<file path="src/rtl/mips_pkg.sv">
// ============================================================================
// Module : mips_pkg
// Brief  : Shared load-type encodings, register constants and WB entry type.
// Rev    : 1.0  initial release
// ============================================================================
`default_nettype none

package mips_pkg;

    localparam logic [2:0] LT_LW  = 3'd0;
    localparam logic [2:0] LT_LH  = 3'd1;
    localparam logic [2:0] LT_LHU = 3'd2;
    localparam logic [2:0] LT_LB  = 3'd3;
    localparam logic [2:0] LT_LBU = 3'd4;

    localparam logic [4:0] REG_ZERO = 5'd0;

    typedef struct packed {
        logic        valid;
        logic        regwrite;
        logic [4:0]  rd;
        logic [31:0] data;
    } wb_entry_t;

endpackage : mips_pkg

`default_nettype wire

</file>
<file path="src/rtl/load_align.sv">
// ============================================================================
// Module : load_align
// Brief  : Little-endian byte/halfword extraction with sign/zero extension.
// Rev    : 1.0  initial release
// ============================================================================
`default_nettype none

module load_align
    import mips_pkg::*;
(
    input  logic [31:0] i_mem_data,
    input  logic [1:0]  i_offset,
    input  logic [2:0]  i_load_type,
    output logic [31:0] o_data
);

    logic [7:0]  w_byte;
    logic [15:0] w_half;

    always_comb begin
        w_byte = 8'h00;
        case (i_offset)
            2'd0:    w_byte = i_mem_data[7:0];
            2'd1:    w_byte = i_mem_data[15:8];
            2'd2:    w_byte = i_mem_data[23:16];
            default: w_byte = i_mem_data[31:24];
        endcase
        // Halfword alignment uses only offset[1]; offset[0] is ignored.
        w_half = i_offset[1] ? i_mem_data[31:16] : i_mem_data[15:0];
    end

    always_comb begin
        o_data = i_mem_data;
        case (i_load_type)
            LT_LH:   o_data = {{16{w_half[15]}}, w_half};
            LT_LHU:  o_data = {16'h0000, w_half};
            LT_LB:   o_data = {{24{w_byte[7]}}, w_byte};
            LT_LBU:  o_data = {24'h000000, w_byte};
            default: o_data = i_mem_data;
        endcase
    end

endmodule : load_align

`default_nettype wire

</file>
<file path="src/rtl/wb_stage.sv">
// ============================================================================
// Module : wb_stage
// Brief  : Write-back pipeline register with load alignment, hold/flush and
//          retirement counter.
// Rev    : 1.0  initial release
// ============================================================================
`default_nettype none

module wb_stage
    import mips_pkg::*;
(
    input  logic        clk,
    input  logic        rst,
    input  logic        in_valid,
    output logic        in_ready,
    input  logic        hold,
    input  logic        flush,
    input  logic        in_regwrite,
    input  logic        in_memtoreg,
    input  logic [4:0]  in_rd,
    input  logic [31:0] in_alu_result,
    input  logic [31:0] in_mem_data,
    input  logic [2:0]  in_load_type,
    output logic        write,
    output logic [4:0]  writereg,
    output logic [31:0] writedata,
    output logic        fwd_valid,
    output logic [4:0]  fwd_reg,
    output logic [31:0] fwd_data,
    output logic [31:0] retire_count
);

    wb_entry_t   entry_q, entry_d;
    logic        written_q, written_d;
    logic [31:0] retire_count_q, retire_count_d;
    logic [31:0] w_load_data;

    load_align u_load_align (
        .i_mem_data  (in_mem_data),
        .i_offset    (in_alu_result[1:0]),
        .i_load_type (in_load_type),
        .o_data      (w_load_data)
    );

    assign in_ready = !hold;

    always_comb begin
        entry_d        = entry_q;
        written_d      = written_q;
        retire_count_d = retire_count_q;

        // A valid entry retires whenever the stage advances, even under flush.
        if (entry_q.valid && !hold) begin
            retire_count_d = retire_count_q + 32'd1;
        end

        if (flush) begin
            entry_d.valid = 1'b0;
            written_d     = 1'b0;
        end else if (hold) begin
            // Entry already reached the register file once; block repeats.
            written_d = entry_q.valid;
        end else begin
            entry_d.valid = in_valid;
            written_d     = 1'b0;
            if (in_valid) begin
                entry_d.regwrite = in_regwrite;
                entry_d.rd       = in_rd;
                entry_d.data     = in_memtoreg ? w_load_data : in_alu_result;
            end
        end
    end

    always_ff @(posedge clk) begin
        if (rst) begin
            entry_q        <= '0;
            written_q      <= 1'b0;
            retire_count_q <= 32'd0;
        end else begin
            entry_q        <= entry_d;
            written_q      <= written_d;
            retire_count_q <= retire_count_d;
        end
    end

    assign write        = entry_q.valid && entry_q.regwrite &&
                          (entry_q.rd != REG_ZERO) && !written_q;
    assign writereg     = entry_q.rd;
    assign writedata    = entry_q.data;
    assign fwd_valid    = write;
    assign fwd_reg      = writereg;
    assign fwd_data     = writedata;
    assign retire_count = retire_count_q;

endmodule : wb_stage

`default_nettype wire

</file>
<file path="config.mk">
export PLATFORM = ihp-sg13g2
export DESIGN_NAME = wb_stage
export DESIGN_NICKNAME = d
export VERILOG_FILES = /design/src/rtl/mips_pkg.sv /design/src/rtl/load_align.sv /design/src/rtl/wb_stage.sv
export SDC_FILE = /design/constraint.sdc
export NUM_CORES = 1
export LEC_CHECK = 0
export BUFFER_PORTS_ARGS = -buffer_cell sg13g2_buf_2
export CORE_ASPECT_RATIO = 2
export CORE_UTILIZATION = 40
export DETAILED_ROUTE_END_ITERATION = 6
export PLACE_DENSITY = 0.66
export SLEW_MARGIN = 40
export SYNTH_ARGS = -nofsm -noshare
export SYNTH_HDL_FRONTEND = slang
export SYNTH_SLANG_ARGS = --single-unit
export TNS_END_PERCENT = 5
</file>
<file path="constraint.sdc">
create_clock -name clk -period 2.75 [get_ports clk]
set_clock_uncertainty 0.15 [all_clocks]
set_input_delay 0.4125 -clock clk [delete_from_list [all_inputs] [get_ports clk]]
set_output_delay 0.4125 -clock clk [all_outputs]
set_load 0.05 [all_outputs]
</file>
# After elaboration in Yosys (flattened, before gate mapping)
# Cells that the tools add are included.
# word_totals
ff_bits,72
in_bits,79
out_inout_bits,109
# classes
n_addsub,1
n_eq_ne,6
mux,4
bitwise_logic,2
n_reduce_logical,11
# ops
op,count
32-bit case mux with 4 select lines,1
"32-bit by 1-bit adder with 32-bit output, second input constant",1
32-bit 2-to-1 mux,1
8-bit case mux with 3 select lines,1
16-bit 2-to-1 mux,1
"3-bit by 2-bit == test with 1-bit output, second input constant",2
5-bit nonzero test,1
1-bit logical AND,4
"3-bit by 1-bit == test with 1-bit output, second input constant",1
"3-bit == test, second input constant",1
3-bit AND reduction,1
3-bit OR reduction,1
"2-bit by 1-bit == test with 1-bit output, second input constant",1
"2-bit == test, second input constant",1
1-bit logical NOT,2
2-bit logical NOT,1
1-bit NOT,2
2-bit OR reduction,1

# Longest topological paths before layout
# Gate-level depths: netlist of the first run.
# logic_depth
word_depth,4
mapped_depth,8
depth_no_buf,5

# Modules after synthesis
# Synthesis of the first run repeated with hierarchy kept, for this count alone.
# hier_totals
cells_unflattened,672
hier_area_um2,9454.4
# by_module_without_submodules
mod,instances,cells_each,area_per_inst_um2,seq_area_each_um2
wb_stage,1,502,7767.4,3527.2
load_align,1,170,1686.9,0.0

# Least setup slack after synthesis of the first run
# Ideal clock, no wire load.
# synth_path
kind,register to output
from,"register entry_q, in the netlist fwd_reg[1]"
to,output write
arrival_time_ps,1144
required_ps,2188
path_slack_ps,1043
path_stages_with_launch,5
path_buffers,1
path_cell_list,dfrbpq_1 -> nor4_1 -> nor2b_1 -> nor3_1 -> buf_1
# synth_between
elab_chain_cells,3
# synth_lines
element,line,source
"start, declared",wb_stage.sv:33,"wb_entry_t entry_q, entry_d;"
"start signal, assigned",wb_stage.sv:80,entry_q <= entry_d;
5-bit nonzero test,wb_stage.sv:87,(entry_q.rd != REG_ZERO) && !written_q;
1-bit logical AND,wb_stage.sv:86,assign write = entry_q.valid && entry_q.regwrite &&
1-bit logical AND,wb_stage.sv:87,
"end, declared",wb_stage.sv:24,"output logic write,"
# No other way between the ends.

# Final worst setup path of the first run
# layout_path
from,"register retire_count_q[8], in the netlist retire_count[8]"
to,"register retire_count_q[30], in the netlist retire_count[30]"
# layout_between
elab_chain_cells,1
# layout_lines
element,line,source
"start, declared",wb_stage.sv:35,"logic [31:0] retire_count_q, retire_count_d;"
"start signal, assigned",wb_stage.sv:82,retire_count_q <= retire_count_d;
32-bit by 1-bit adder with 32-bit output,wb_stage.sv:54,retire_count_d = retire_count_q + 32'd1;
# No other way between the ends.
# A chain may end at the register's enable or synchronous reset.

==> flow_metrics.env, run 1 <==
export IMPL_crit_path_start_kind="flop"
export IMPL_antenna_found_initial=0
export IMPL_multi_input_area_mm2=0.00359
export IMPL_grt_total_usage_pct=9.36
export IMPL_vias=4460
export IMPL_power_leakage_uw=0.663
export IMPL_wl_per_cell_um=28.6
export IMPL_tns_ns=0
export IMPL_seq_area_frac_synth_pct=43.2
export IMPL_slew_headroom_pct=82.4
export IMPL_drc_errors=0
export IMPL_postPlaceCellArea_mm2=0.00973
export IMPL_nFillCells=1152
export IMPL_worstPathRequired_ns=2.78
export IMPL_die_h_um=237
export IMPL_clock_fmax_mhz=570
export IMPL_synth_cells=564
export IMPL_place_congestion=0.611
export IMPL_ys_warn_count=1
export IMPL_yosys_cell_types_count=35
export IMPL_io_buffers=187
export IMPL_outcome="finished with violations"
export IMPL_yosysTopAreaCell="dfrbpq_1"
export IMPL_syn_area_per_cell_um2=14.5
export IMPL_cts_tree="done"
export IMPL_clockBufferDepth=2
export IMPL_synth_area_mm2=0.00817
export IMPL_cts_resized=0
export IMPL_fin_area_mm2=0.0105
export IMPL_cts_setup_buffers=0
export IMPL_ioPinCount=188
export IMPL_ant_nets=0
export IMPL_drt_initial_drc_count=304
export IMPL_wirelength_um=22100
export IMPL_num_rows=53
export IMPL_drv_fanout=1
export IMPL_slew_violations=0
export IMPL_fin_crit_ns=1.76
export IMPL_rsz0062_at_grt="no"
export IMPL_tightest_slew_ns=0.441
export IMPL_start_util_pct=40.6
export IMPL_power_share_clock_pct=41.5
export IMPL_vdd_drop_max_v=0.00221
export IMPL_num_tap_cells=0
export IMPL_drt_pass1_iterations=4
export IMPL_area_growth_syn_to_layout_pct=28.9
export IMPL_fin_crit_sh_pct=63.8
export IMPL_violations="fanout limit"
export IMPL_cellPowerDensity_mw_per_mm2=284
export IMPL_setup_viol=0
export IMPL_crit_arrival_ns=1.79
export IMPL_grt_pass1_vias=4500
export IMPL_ctsHoldBuffers=0
export IMPL_yosysTopAreaCellShare_pct=43.2
export IMPL_hold_viol_final=0
export IMPL_cts_made_buffers=17
export IMPL_hold_class="in2reg"
export IMPL_p_seq_share_pct=48.8
export IMPL_htreeDepth=4
export IMPL_synthTopCellsByArea="dfrbpq_1, buf_1, nand2_1"
export IMPL_core_mm2=0.0201
export IMPL_final_nets=844
export IMPL_drv_cap=0
export IMPL_p_sw_uw=573
export IMPL_grt_max_degree=17
export IMPL_ys_ff_latch=72
export IMPL_die_area_mm2=0.0323
export IMPL_pwr_share_comb_pct=9.6
export IMPL_grt_first_pass_wirelength_um=32500
export IMPL_via_per_inst=5.78
export IMPL_diodes=0
export IMPL_rrSetupSlack_ns=0.99
export IMPL_internal_power_uw=2420
export IMPL_dp_hpwl_um=18500
export IMPL_p_sw_share_pct=19.2
export IMPL_drive_above_1_share_pct=27.8
export IMPL_die_x_um=136
export IMPL_critPathCaptureType="flop"
export IMPL_clk_pin_slew_worst_paths_ns=0.03
export IMPL_cts_root_buf="buf_8"
export IMPL_cp_max_fo=7
export IMPL_numClockSinks=72
export IMPL_register_area_mm2=0.00353
export IMPL_overflow=0
export IMPL_worstSetupPathType="reg2reg"
export IMPL_clk_insertion_delay_late_ns=0.30
per-stage QoR:
step	hold slack, ns	worst slack [ns]	total power, µW	cells	util (%)
2_1_floorplan	0.118	1.04	1660	635	-
3_3_place_gp	0.139	0.926	1760	746	48.4
3_5_place_dp	0.145	0.880	1760	746	48.4
4_1_cts	0.125	0.985	3010	771	52.4
5_1_grt	0.120	0.864	3080	771	52.4
6_report	0.144	0.994	2990	771	52.4
critical path: stages, from the launching register on:
cell and delay [ns]:
dfrbpq_1 0.25, nand4_1 0.18, nor4_2 0.23, nand4_1 0.44, buf_1 0.18, or4_1 0.16
nand2_1 0.05
worst paths after layout:
path,startpoint,to,depth (start not counted)
hold reg to reg,fwd_data[3]$_SDFFE_PP0P_,fwd_data[3]$_SDFFE_PP0P_,2
setup / recovery,retire_count[8]$_SDFFE_PP0P_,retire_count[30]$_SDFFE_PP0P_,6
hold / removal,in_rd[0],fwd_reg[0]$_SDFFE_PP0P_,3
setup reg to reg,retire_count[8]$_SDFFE_PP0P_,retire_count[30]$_SDFFE_PP0P_,6
synth_stat cells, drive strengths merged:
library cell	instances
buf	116
nand2	82
dfrbpq	72
o21ai	55
nor2	40
a221oi	34
a21oi	20
xnor2	18
inv	17
nand3	14
and2	12
nand4	11
xor2	10
a22oi	9
nor4	9
nor2b	7
nor3	7
or2	7
and3	5
nand2b	4
or4	4
and4	3
mux2	3
nand3b	2
a21o	1
mux4	1
tiehi	1
power groups by stage:
stage	clock network, µW	logic (µW)	registers (µW)
finish	1240	289	1460
global route	1310	310	1460
CTS	1260	286	1460
detailed placement	0	286	1470
global placement	0	284	1470
floorplan	0	193	1470
per-layer routing:
| layer | routed length (µm) | GRT usage [%] | up-vias |
|---|---|---|---|
| Metal2 | 11400 | 24.4 | 2026 |
| Metal5 | 0 | 0 | - |
| Metal1 | - | - | 2275 |
| Metal3 | 9590 | 13.7 | 159 |
| Metal4 | 1020 | 0.452 | 0 |
layout by cell type (no fill, tap or decap), drive strengths merged, types with 10 or more instances in the layout:
| cell type | count |
|---|---|
| tiehi | 72 |
| a221oi | 34 |
| buf | 244 |
| nand3 | 14 |
| nand4 | 11 |
| inv | 25 |
| and2 | 12 |
| nor2 | 40 |
| a21oi | 20 |
| xnor2 | 18 |
| dfrbpq | 72 |
| xor2 | 10 |
| nand2 | 82 |
| o21ai | 55 |
cell families after synthesis:
group,count (synthesis),synth area share (%)
XOR/XNOR,28,4.98
AND/OR/NAND/NOR,207,22.0
flip-flops,72,43.2
AO/OA/AOI/OAI,119,15.9
buffers and inverters,133,12.7
other,1,0.0889
multiplexers,4,1.13
area by class of cell:
type	instances	area share (%)
inverters	17	0.879
tie cells	72	4.96
multi-input cells	358	34.1
repair buffers	227	19.0
clock buffers	17	7.12
flip-flops and latches	72	33.5
clock inverters	8	0.414
(Power assumes the default switching activity.)
==> inputs of run 2 (changes only) <==
==> constraint.sdc (replaced) <==
create_clock -name clk -period 1.75 [get_ports clk]
set_clock_uncertainty 0.15 [all_clocks]
set_input_delay 0.2625 -clock clk [delete_from_list [all_inputs] [get_ports clk]]
set_output_delay 0.2625 -clock clk [all_outputs]
set_load 0.05 [all_outputs]
==> flow_metrics.env, run 2 (synthesized netlist as in run 1, its figures left out) <==
export IMPL_final_nets=861
export IMPL_setup_viol=0
export IMPL_drt_initial_drc_count=311
export IMPL_cts_made_buffers=17
export IMPL_holdWs_ns=0.0169
export IMPL_drv_cap=0
export IMPL_slew_violations=0
export IMPL_clk_pin_slew_worst_paths_ns=0.03
export IMPL_htreeDepth=4
export IMPL_place_ws_ns=0.186
export IMPL_die_h_um=237
export IMPL_drc_errors=0
export IMPL_violations="fanout limit"
export IMPL_critPathCaptureType="flop"
export IMPL_ioPinCount=188
export IMPL_slew_headroom_pct=83.9
export IMPL_start_util_pct=40.6
export IMPL_final_setup_worst_slack_ns=0.197
export IMPL_clk_insertion_delay_late_ns=0.29
export IMPL_overflow=0
export IMPL_drv_fanout=1
export IMPL_die_x_um=136
export IMPL_core_mm2=0.0201
export IMPL_fin_area_mm2=0.0107
export IMPL_vdd_drop_max_v=0.00769
export IMPL_mostFrequentLayoutCell="buf_2"
export IMPL_cellPowerDensity_mw_per_mm2=441
export IMPL_cts_tree="done"
export IMPL_outcome="finished with violations"
export IMPL_grt_total_usage_pct=9.50
export IMPL_cts_root_buf="buf_8"
export IMPL_wl_per_cell_um=28.8
export IMPL_vias=4593
export IMPL_cp_max_fo=5
export IMPL_ant_nets=0
export IMPL_num_tap_cells=0
export IMPL_rsz0062_at_grt="no"
export IMPL_wirelength_um=22700
export IMPL_diodes=0
export IMPL_hold_viol_final=0
export IMPL_crit_arrival_ns=1.58
export IMPL_clockBufferDepth=2
export IMPL_postPlaceCellArea_mm2=0.00983
export IMPL_power_leakage_uw=0.645
export IMPL_crit_path_start_kind="flop"
export IMPL_io_buffers=187
export IMPL_hold_class="in2reg"
export IMPL_worstPathRequired_ns=1.78
export IMPL_num_rows=53
export IMPL_drive_above_1_share_pct=28.0
export IMPL_grt_max_degree=17
export IMPL_clock_fmax_mhz=644
export IMPL_grt_pass1_vias=4573
export IMPL_grt_first_pass_wirelength_um=33200
export IMPL_worstSetupPathType="reg2reg"
export IMPL_place_congestion=0.617
export IMPL_via_per_inst=5.83
export IMPL_numClockSinks=72
export IMPL_area_growth_syn_to_layout_pct=31.4
export IMPL_tns_ns=0
export IMPL_fin_crit_sh_pct=88.8
export IMPL_die_area_mm2=0.0323
export IMPL_most_common_layout_cells="buf_2, nand2_1, dfrbpq_1, tiehi, o21ai_1"
export IMPL_antenna_found_initial=0
export IMPL_drt_pass1_iterations=4
export IMPL_fin_total_pwr_uw=4730
export IMPL_dp_hpwl_um=18900
export IMPL_tightest_slew_ns=0.404
export IMPL_fin_crit_ns=1.55
==> run 2: cell types whose count changed in the layout (fill, tap and decap cells not counted) <==
| cell | before | now |
|---|---|---|
| buf_4 | 1 | 0 |
| buf_8 | 1 | 2 |
| buf_2 | 188 | 195 |
| dlygate4sd3_1 | 0 | 7 |
| buf_1 | 38 | 41 |
==> run 2: power breakdown <==
part           total (µW)  internal (µW)  switching [µW]
Combinational         473            158             315
Clock                1960           1380             585
Sequential           2290           2270            20.6
Total                4730           3810             920
==> run 2: cell type report <==
| cell class | count | area [µm²] |
|---|---|---|
| clock buffer | 17 | 749 |
| inverter | 17 | 92.5 |
| tie | 72 | 523 |
| fill | 1181 | 9360 |
| timing repair buffer | 244 | 2200 |
| multi-input combinational | 358 | 3590 |
| sequential | 72 | 3530 |
| clock inverter | 8 | 43.5 |
==> run 2: worst paths after layout <==
| check | from | end | slack, ns | cells past startpoint |
|---|---|---|---|---|
| setup / recovery | retire_count[11]$_SDFFE_PP0P_ | retire_count[29]$_SDFFE_PP0P_ | 0.20 | 7 |
| hold / removal | in_mem_data[22] | fwd_data[22]$_SDFFE_PP0P_ | 0.02 | 3 |
| hold reg to reg | entry_q[38]$_SDFFE_PP0N_ | written_q$_SDFF_PP0_ | 0.15 | 2 |
| setup reg to reg | retire_count[11]$_SDFFE_PP0P_ | retire_count[29]$_SDFFE_PP0P_ | 0.20 | 7 |
==> run 2: metal layers <==
metal,vias to the layer above,routed length (µm),part of all wire [%],track usage (%)
Metal3,163,9590,42,13.7
Metal4,0,1190,5.2,1.07
Metal2,2123,11900,53,24.4
Metal5,-,0,0,0
Metal1,2307,-,-,-
==> run 2: metrics by stage <==
stage | instances | utilization, %
after global routing | 788 | 53.4
after global placement | 756 | 48.9
after floorplan | 635 | -
after CTS | 788 | 53.4
after detailed placement | 756 | 48.9
final | 788 | 53.4
==> run 2: worst max-delay path, cell delays in order (launching register included) <==
cell and delay [ns]:
dfrbpq_1 0.21, nand4_1 0.21, nor4_2 0.21, nand4_1 0.17, buf_2 0.15, buf_1 0.13, or4_1 0.18, nand2_1 0.04
==> run 2: what timing repair did <==
action / CTS / global route
hold endpoints to repair: 7 / 0
gates resized for setup: 0 / 0
setup buffers: 0 / 0
hold buffers: 7 / 0
